===== src/rtl/adder_result_fifo.sv =====
// Output-side FIFO for the 8-bit adder: buffers {carry,sum} results and serves them on valid/ready.
// One-cycle push-to-head latency; a full FIFO without a pop drops the push and records it.
module adder_result_fifo #(
   parameter int DEPTH  = 8,
   parameter int ADDR_W = 3,
   parameter int DROP_W = 8
) (
   input  logic              clk,
   input  logic              reset,
   input  logic              Data_ready,
   input  logic [7:0]        Sum_result,
   input  logic              Sum_carry,
   output logic              out_valid,
   input  logic              out_ready,
   output logic [8:0]        out_data,
   output logic [ADDR_W:0]   fifo_count,
   output logic              full,
   output logic              empty,
   output logic              overflow,
   output logic [DROP_W-1:0] drop_count,
   input  logic              clr_overflow
);

   localparam logic [ADDR_W:0]   FULL_CNT = (ADDR_W+1)'(DEPTH);
   localparam logic [ADDR_W:0]   CNT_ONE  = (ADDR_W+1)'(1);
   localparam logic [ADDR_W-1:0] PTR_ONE  = ADDR_W'(1);
   localparam logic [DROP_W-1:0] DROP_ONE = DROP_W'(1);

   logic [8:0]        mem [DEPTH];
   logic [ADDR_W-1:0] wr_ptr, rd_ptr, rd_next;
   logic [ADDR_W:0]   count_next;
   logic [8:0]        din;
   logic              pop, push_ok, drop;

   assign din       = {Sum_carry, Sum_result};
   assign empty     = (fifo_count == '0);
   assign full      = (fifo_count == FULL_CNT);
   assign out_valid = !empty;
   assign pop       = out_valid & out_ready;
   assign push_ok   = Data_ready & (!full | pop);
   assign drop      = Data_ready & full & !pop;
   assign rd_next   = pop ? rd_ptr + PTR_ONE : rd_ptr;

   always_comb begin
      count_next = fifo_count;
      if (push_ok && !pop)
         count_next = fifo_count + CNT_ONE;
      else if (pop && !push_ok)
         count_next = fifo_count - CNT_ONE;
   end

   always_ff @(posedge clk) begin
      if (push_ok && !reset)
         mem[wr_ptr] <= din;
   end

   always_ff @(posedge clk) begin
      if (reset) begin
         wr_ptr     <= '0;
         rd_ptr     <= '0;
         fifo_count <= '0;
         out_data   <= '0;
      end else begin
         if (push_ok)
            wr_ptr <= wr_ptr + PTR_ONE;
         rd_ptr     <= rd_next;
         fifo_count <= count_next;
         // Reload the head when it changes; bypass when the new head is the entry being written now.
         if (count_next != '0 && (pop || empty))
            out_data <= (push_ok && wr_ptr == rd_next) ? din : mem[rd_next];
      end
   end

   always_ff @(posedge clk) begin
      if (reset) begin
         overflow   <= 1'b0;
         drop_count <= '0;
      end else if (drop) begin
         overflow   <= 1'b1;
         if (clr_overflow)
            drop_count <= DROP_ONE;
         else if (drop_count != '1)
            drop_count <= drop_count + DROP_ONE;
      end else if (clr_overflow) begin
         overflow   <= 1'b0;
         drop_count <= '0;
      end
   end

endmodule

===== config.mk =====
export PLATFORM = ihp-sg13g2
export DESIGN_NAME = adder_result_fifo
export DESIGN_NICKNAME = d
export VERILOG_FILES = /design/src/rtl/adder_result_fifo.sv
export SDC_FILE = /design/constraint.sdc
export NUM_CORES = 1
export LEC_CHECK = 0
export ABC_AREA = 0
export BUFFER_PORTS_ARGS = -buffer_cell sg13g2_buf_1
export CORE_MARGIN = 24
export CORE_UTILIZATION = 46
export DETAILED_ROUTE_END_ITERATION = 8
export PLACE_DENSITY = 0.65
export SLEW_MARGIN = 5
export SYNTH_ARGS = -nofsm -noshare
export SYNTH_HDL_FRONTEND = slang
export SYNTH_SLANG_ARGS = --single-unit

===== constraint.sdc =====
create_clock -name clk -period 2.5 [get_ports clk]
set_input_delay 0 -clock clk [delete_from_list [all_inputs] [get_ports clk]]
set_output_delay 0 -clock clk [all_outputs]
set_load 0.05 [all_outputs]

==> results of run 1 <==
==> cells by family after synthesis <==
logic type | after synthesis | synth area share [%]
buf+inv | 67 | 5.49
flops | 100 | 50.4
mux | 108 | 20.2
xor+xnor | 15 | 2.24
compound gates | 83 | 8.64
other cells | 1 | 0.0747
simple gates | 143 | 13.0
==> layout make-up <==
cell class / count / area (um2)
tie: 100 / 726
sequential: 100 / 4900
clock buffer: 17 / 749
clock inverter: 12 / 65.3
multi-input combinational: 349 / 4280
fill: 1047 / 8610
inverter: 19 / 109
timing repair buffer: 100 / 835
==> critical path, delay by kind of cell, from the launching register on <==
family / cells / cell delay, ns
AOI/OAI and AO/OA: 3 / 0.42
buffers and inverters: 3 / 0.42
DFF: 1 / 0.24
and+or+nand+nor: 3 / 0.65
==> worst max path at each step <==
| stage | end | slack, ns | depth (start not counted) | startpoint |
|---|---|---|---|---|
| 2_1_floorplan | out_data[0]$_SDFFE_PP0P_ | 0.51 | 9 | fifo_count[2]$_SDFF_PP0_ |
| 3_3_place_gp | out_data[2]$_SDFFE_PP0P_ | 0.76 | 9 | fifo_count[2]$_SDFF_PP0_ |
| 3_5_place_dp | out_data[2]$_SDFFE_PP0P_ | 0.68 | 9 | fifo_count[2]$_SDFF_PP0_ |
| 4_1_cts | out_data[7]$_SDFFE_PP0P_ | 0.67 | 9 | fifo_count[2]$_SDFF_PP0_ |
| 5_1_grt | out_data[7]$_SDFFE_PP0P_ | 0.47 | 9 | fifo_count[3]$_SDFF_PP0_ |
| 6_report | out_data[7]$_SDFFE_PP0P_ | 0.63 | 9 | fifo_count[2]$_SDFF_PP0_ |
==> stage by stage <==
stage	cells	utilization, %	hold slack, ns
after CTS	697	57.5	0.113
final	697	57.5	0.109
after floorplan	616	-	0.132
after global routing	697	57.5	0.129
after global placement	656	52.6	0.195
after detailed placement	656	52.6	0.194
==> registers in the layout, indices dropped and copies added, names as in the netlist <==
register    flops
overflow        1
wr_ptr          3
fifo_count      4
drop_count      8
rd_ptr          3
mem            72
out_data        9
==> power groups by stage <==
stage | clock (W) | sequential, W | combinational (W)
floorplan | 0 | 0.00267 | 0.000518
global placement | 0 | 0.00265 | 0.000721
detailed placement | 0 | 0.00265 | 0.000735
CTS | 0.00148 | 0.00263 | 0.000756
global route | 0.00154 | 0.00266 | 0.000833
finish | 0.00145 | 0.00263 | 0.000760
==> per-layer routing <==
metal / vias up / part of all wire, % / wire, um
Metal1: 2157 / - / -
Metal2: 1910 / 49 / 9540
Metal3: 177 / 45 / 8700
Metal4: 2 / 5.3 / 1030
Metal5: - / 0.11 / 21
==> layout by cell type (no fill, tap or decap) <==
cell type / count
mux2_1: 108
dfrbpq_1: 100
tiehi: 100
buf_1: 88
nor3_1: 45
nor2_1: 37
o21ai_1: 31
inv_1: 30
a21oi_1: 29
buf_16: 16
nand3_1: 14
xnor2_1: 13
dlygate4sd3_1: 12
nor4_1: 11
nand2_1: 10
a221oi_1: 10
a22oi_1: 9
and2_1: 7
nor2b_1: 5
nand2b_1: 5
a21o_1: 3
and3_1: 2
nand3b_1: 2
or2_1: 2
xor2_1: 2
nor4_2: 1
inv_4: 1
or3_1: 1
a21oi_2: 1
nor2_2: 1
buf_8: 1
==> metrics.yaml, run 1 <==
outcome: "finished with violations"
violations: "max-fanout violations"
period_minus_slack_ns: 1.87
fin_ws_ns: 0.627
cts-resized-gates: 0
synth_ff_type: "dfrbpq_1"
cp_data_required_time_ns: 2.65
routabilityCongestion: 0.481
setup_viol: 0
power_frac_seq_pct: 54.3
gr-usage-all-layers_pct: 7.15
fmax_mhz: 534
netlist_area_um2: 9720
metal4_usage_pct: 0.132
drive_gt1_share_pct: 3.01
hold_violations: 0
syn-mean-instance-area_um2: 18.8
p_comb_share_pct: 15.7
synth.most_common_cell: "mux2_1"
synth_top_area_share_pct: 50.4
syn2layout_area_growth_pct: 20.0
cts_sinks: 100
clkLatencyLatePin_ns: 0.30
critPathMaxStageDelay_ns: 0.32
antenna-diode-count: 0
cts_setup_buffers: 0
r2r_cells: 9
first_iter_violations: 258
synth_top_area_cell: "dfrbpq_1"
htreeDepth: 4
setup_tns_ns: 0
rows: 37
cts_tree: "built"
synth_common_cells: "mux2_1, dfrbpq_1, nor3_1"
hp-start: "Data_ready"
total_power_w: 0.00484
drtAntennaViolNets: 0
core_area_um2: 20300
reg2reg_from: "fifo_count[2]$_SDFF_PP0_"
endpoint_kind: "flop"
top_usage_layer: "Metal2"
cp_common_cell: "buf_1"
synthTopCellsByArea: "dfrbpq_1, mux2_1, nor3_1, o21ai_1, nor2_1"
die_w_um: 193
initial_core_util_pct: 48.0
cp-start-kind: "flop"
ys_types: 31
leakage_nw: 609
yosysWarnings: 1
die_h_um: 193
grt_overflow: 0
antenna_found_initial: 0
hold_class: "input pin to flop"
drc_errors: 0
p_switching_w: 0.00103
metal2_usage_pct: 17.6
viasPerCell: 6.09
ios: 39
place_hpwl_um: 14600
clock_power_share_pct: 30.0
vias: 4246
p_per_area_nw_per_um2: 415
finalCritPeriodShare_pct: 74.9
cts_root_buffer: "buf_8"
r2r-end: "out_data[7]$_SDFFE_PP0P_"
wire_per_inst_um: 27.7
cp_max_fo: 8
min_to: "fifo_count[1]$_SDFF_PP0_"
placed_area_um2: 10700
peakVddDrop_v: 0.0101
synth-seq-cells: 100
grt_max_degree: 17
tap_cells: 0
clk_pin_slew_ns: 0.03
arrival_ns: 2.03
r2r_setup_slack_ns: 0.63
slowest_stage: "nor4_2"
grt_pass1_wl_um: 30100
pre_cts_ws_ns: 0.679
maxCapViolations: 0
port_buffers: 38
rsz0062_at_grt: "false"
yosysSeqAreaShare_pct: 50.4
grt_pass1_vias: 4397
use_metal3_pct: 11.5
dieArea_um2: 37400
fin_nets: 701
first_pass_iters: 5
worstPathCellList: "nor4_2 -> inv_4 -> buf_1 -> nand3_1 -> a21oi_1 -> o21ai_1 -> and2_1 -> buf_1 -> a221oi_1"
clock_skew_ns: 0.00456
cts_made_buffers: 17
worst_pin_slew_ns: 0.684
netlist_instances: 517
relSlewSlack_pct: 72.7
final_area_um2: 11700
path_class: "flop to flop"
switching_share_pct: 21.3
final_max_slew_viol_count: 0
drv_fanout: 1
ctsHoldBuffers: 12
holdPathStages: 5
wirelength_um: 19300
p_int_w: 0.00381
clock_path_buffers: 2
(Power assumes the default switching activity.)
==> inputs of run 2 (changes only) <==
--- a/config.mk
+++ b/config.mk
@@ -10,7 +10,7 @@
 export CORE_MARGIN = 24
 export CORE_UTILIZATION = 46
 export DETAILED_ROUTE_END_ITERATION = 8
-export PLACE_DENSITY = 0.65
+export PLACE_DENSITY = 0.68
 export SLEW_MARGIN = 5
 export SYNTH_ARGS = -nofsm -noshare
 export SYNTH_HDL_FRONTEND = slang
==> constraint.sdc (replaced) <==
create_clock -name clk -period 1.7 [get_ports clk]
set_input_delay 0 -clock clk [delete_from_list [all_inputs] [get_ports clk]]
set_output_delay 0 -clock clk [all_outputs]
set_load 0.05 [all_outputs]
==> metrics.yaml, run 2 (synthesis results as in run 1) <==
ios: 39  # unchanged
finalCritPeriodShare_pct: 94.4  # +19 points
largest_reg_flops: 72  # unchanged
cts_sinks: 100  # unchanged
path_class: "flop to flop"
peakVddDrop_v: 0.00552  # -45%
worst_pin_slew_ns: 0.430  # -0.253 ns
total_power_w: 0.00716  # +48%
outcome: "finished with violations"
p_switching_w: 0.00152  # +47%
cp_data_required_time_ns: 1.84  # -0.81 ns
r2r-end: "out_data[6]$_SDFFE_PP0P_"
antenna-diode-count: 0  # unchanged
power_frac_seq_pct: 54.2  # about the same
endpoint_kind: "flop"
r2r_cells: 10  # +1
cts_tree: "built"
place_hpwl_um: 14100  # -3.0%
clock_skew_ns: 0.00338  # -0.00118 ns
setup_viol: 0  # unchanged
clock_path_buffers: 2  # unchanged
cts_root_buffer: "buf_8"
fin_nets: 710  # +1.3%
placed_area_um2: 10800  # +1.4%
vias: 4217  # -0.68%
fmax_mhz: 623  # +17%
core_area_um2: 20300  # unchanged
wire_per_inst_um: 26.1  # -5.8%
routabilityCongestion: 0.473  # -1.7%
hold_class: "input pin to flop"
setup_tns_ns: 0  # unchanged
first_pass_iters: 5  # unchanged
antenna_found_initial: 0  # unchanged
cp_common_cell: "buf_2"
htreeDepth: 4  # unchanged
worstPathCellList: "nor4_2 -> buf_2 -> nor2_2 -> buf_8 -> buf_1 -> buf_2 -> nor3_1 -> nor4_1 -> o21ai_1 -> a221oi_1"
die_w_um: 193  # unchanged
final_max_slew_viol_count: 0  # unchanged
drive_gt1_share_pct: 5.81  # +2.8 points
dieArea_um2: 37400  # unchanged
drtAntennaViolNets: 0  # unchanged
rsz0062_at_grt: "false"
grt_pass1_vias: 4276  # -2.8%
final_common_cell: "mux2_1"
worstSetupStartpoint: "fifo_count[0]$_SDFF_PP0_"
reg.largest.list: "mem: 72 flops, out_data: 9 flops, drop_count: 8 flops"
p_int_w: 0.00563  # +48%
reg2reg_from: "fifo_count[0]$_SDFF_PP0_"
p_comb_share_pct: 15.9  # +0.2 points
viasPerCell: 5.97  # -1.9%
initial_core_util_pct: 48.0  # unchanged
clkLatencyLatePin_ns: 0.30  # about the same
arrival_ns: 1.74  # -0.29 ns
clk_pin_slew_ns: 0.03  # about the same
drv_fanout: 1  # unchanged
die_h_um: 193  # unchanged
switching_share_pct: 21.2  # -0.054 points
rows: 37  # unchanged
gr-usage-all-layers_pct: 6.64  # -0.51 points
wirelength_um: 18400  # -4.6%
regMostFlops: "mem"
cp_max_fo: 8  # unchanged
cp-start-kind: "flop"
grt_pass1_wl_um: 28000  # -6.8%
hold_violations: 0  # unchanged
period_minus_slack_ns: 1.60  # -0.269 ns
tap_cells: 0  # unchanged
critPathMaxStageDelay_ns: 0.22  # -0.10 ns
drc_errors: 0  # unchanged
port_buffers: 38  # unchanged
grt_max_degree: 17  # unchanged
endpoint: "out_data[6]$_SDFFE_PP0P_"
p_per_area_nw_per_um2: 605  # +46%
r2r_setup_slack_ns: 0.1  # -0.53 ns
first_iter_violations: 225  # -13%
relSlewSlack_pct: 82.8  # +10 points
syn2layout_area_growth_pct: 21.6
slowest_stage: "dfrbpq_2"
clock_power_share_pct: 30.0  # about the same
cts_made_buffers: 17  # unchanged
violations: "max-fanout violations"
final_area_um2: 11800  # +1.4%
leakage_nw: 601  # -1.3%
final_cell_mix: "mux2_1, tiehi, dfrbpq_1, buf_1, nor3_1"
grt_overflow: 0  # unchanged
maxCapViolations: 0  # unchanged
fill_cells: 1040  # -0.67%
## run 2: cell types whose count changed in the layout (fill, tap and decap cells not counted)
cell	previous run	this run
nor2_2	1	2
buf_2	0	10
nor2_1	37	36
buf_4	0	1
buf_8	1	5
dfrbpq_1	100	96
dlygate4sd3_1	12	11
buf_1	88	83
dfrbpq_2	0	4
## run 2: cell type report
class	instances	area (um2)	share of cell area, %
clock inverter	12	65.3	0.552
clock buffer	17	749	6.34
inverter	19	109	0.921
multi-input combinational	349	4290	36.2
sequential	100	4910	41.5
timing repair buffer	109	982	8.30
tie	100	726	6.14
## run 2: worst min-delay path by stage
stage	slack [ns]	cells past startpoint	start	endpoint
final	0.10	5	Data_ready	fifo_count[1]$_SDFF_PP0_
after global routing	0.10	5	Data_ready	fifo_count[1]$_SDFF_PP0_
after CTS	0.09	5	Data_ready	fifo_count[1]$_SDFF_PP0_
after floorplan	0.13	3	reset	out_data[8]$_SDFFE_PP0P_
after detailed placement	0.21	3	Sum_result[5]	out_data[5]$_SDFFE_PP0P_
after global placement	0.21	3	Sum_result[0]	out_data[0]$_SDFFE_PP0P_
## run 2: timing repair
action	CTS	global route
endpoints found under the hold margin	23	0
endpoints found under the setup margin	2	5
pin swaps	0	2
hold buffers	11	0
gates resized for setup	1	1
setup buffers	0	3
## run 2: routing by layer
metal,up-vias,routed length [um],GRT usage [%]
Metal1,2172,-,-
Metal2,1913,9370,16.1
Metal3,132,8360,11.0
Metal4,0,671,0
Metal5,-,0,0
## run 2: worst max-delay path: cells and delay by family, from the launching register on
kind / cells / cell delay [ns]
AOI/OAI and AO/OA: 2 / 0.29
buffers and inverters: 4 / 0.50
DFF: 1 / 0.22
and+or+nand+nor: 4 / 0.42
## run 2: through the flow
stage | hold WS, ns | worst slack [ns] | instances | util (%)
finish | 0.102 | 0.0955 | 706 | 58.3
global route | 0.104 | 0.0133 | 706 | 58.3
CTS | 0.0936 | 0.0639 | 703 | 58.2
detailed placement | 0.211 | -0.0845 | 663 | 53.3
global placement | 0.208 | 0.200 | 661 | 53.2
floorplan | 0.132 | -0.205 | 616 | -
## run 2: power groups by stage
stage               sequential (W)  combinational [W]  clock [W]
floorplan                  0.00393           0.000761          0
global placement           0.00389            0.00107          0
detailed placement         0.00390            0.00109          0
CTS                        0.00388            0.00112    0.00219
global route               0.00391            0.00124    0.00227
finish                     0.00388            0.00114    0.00214
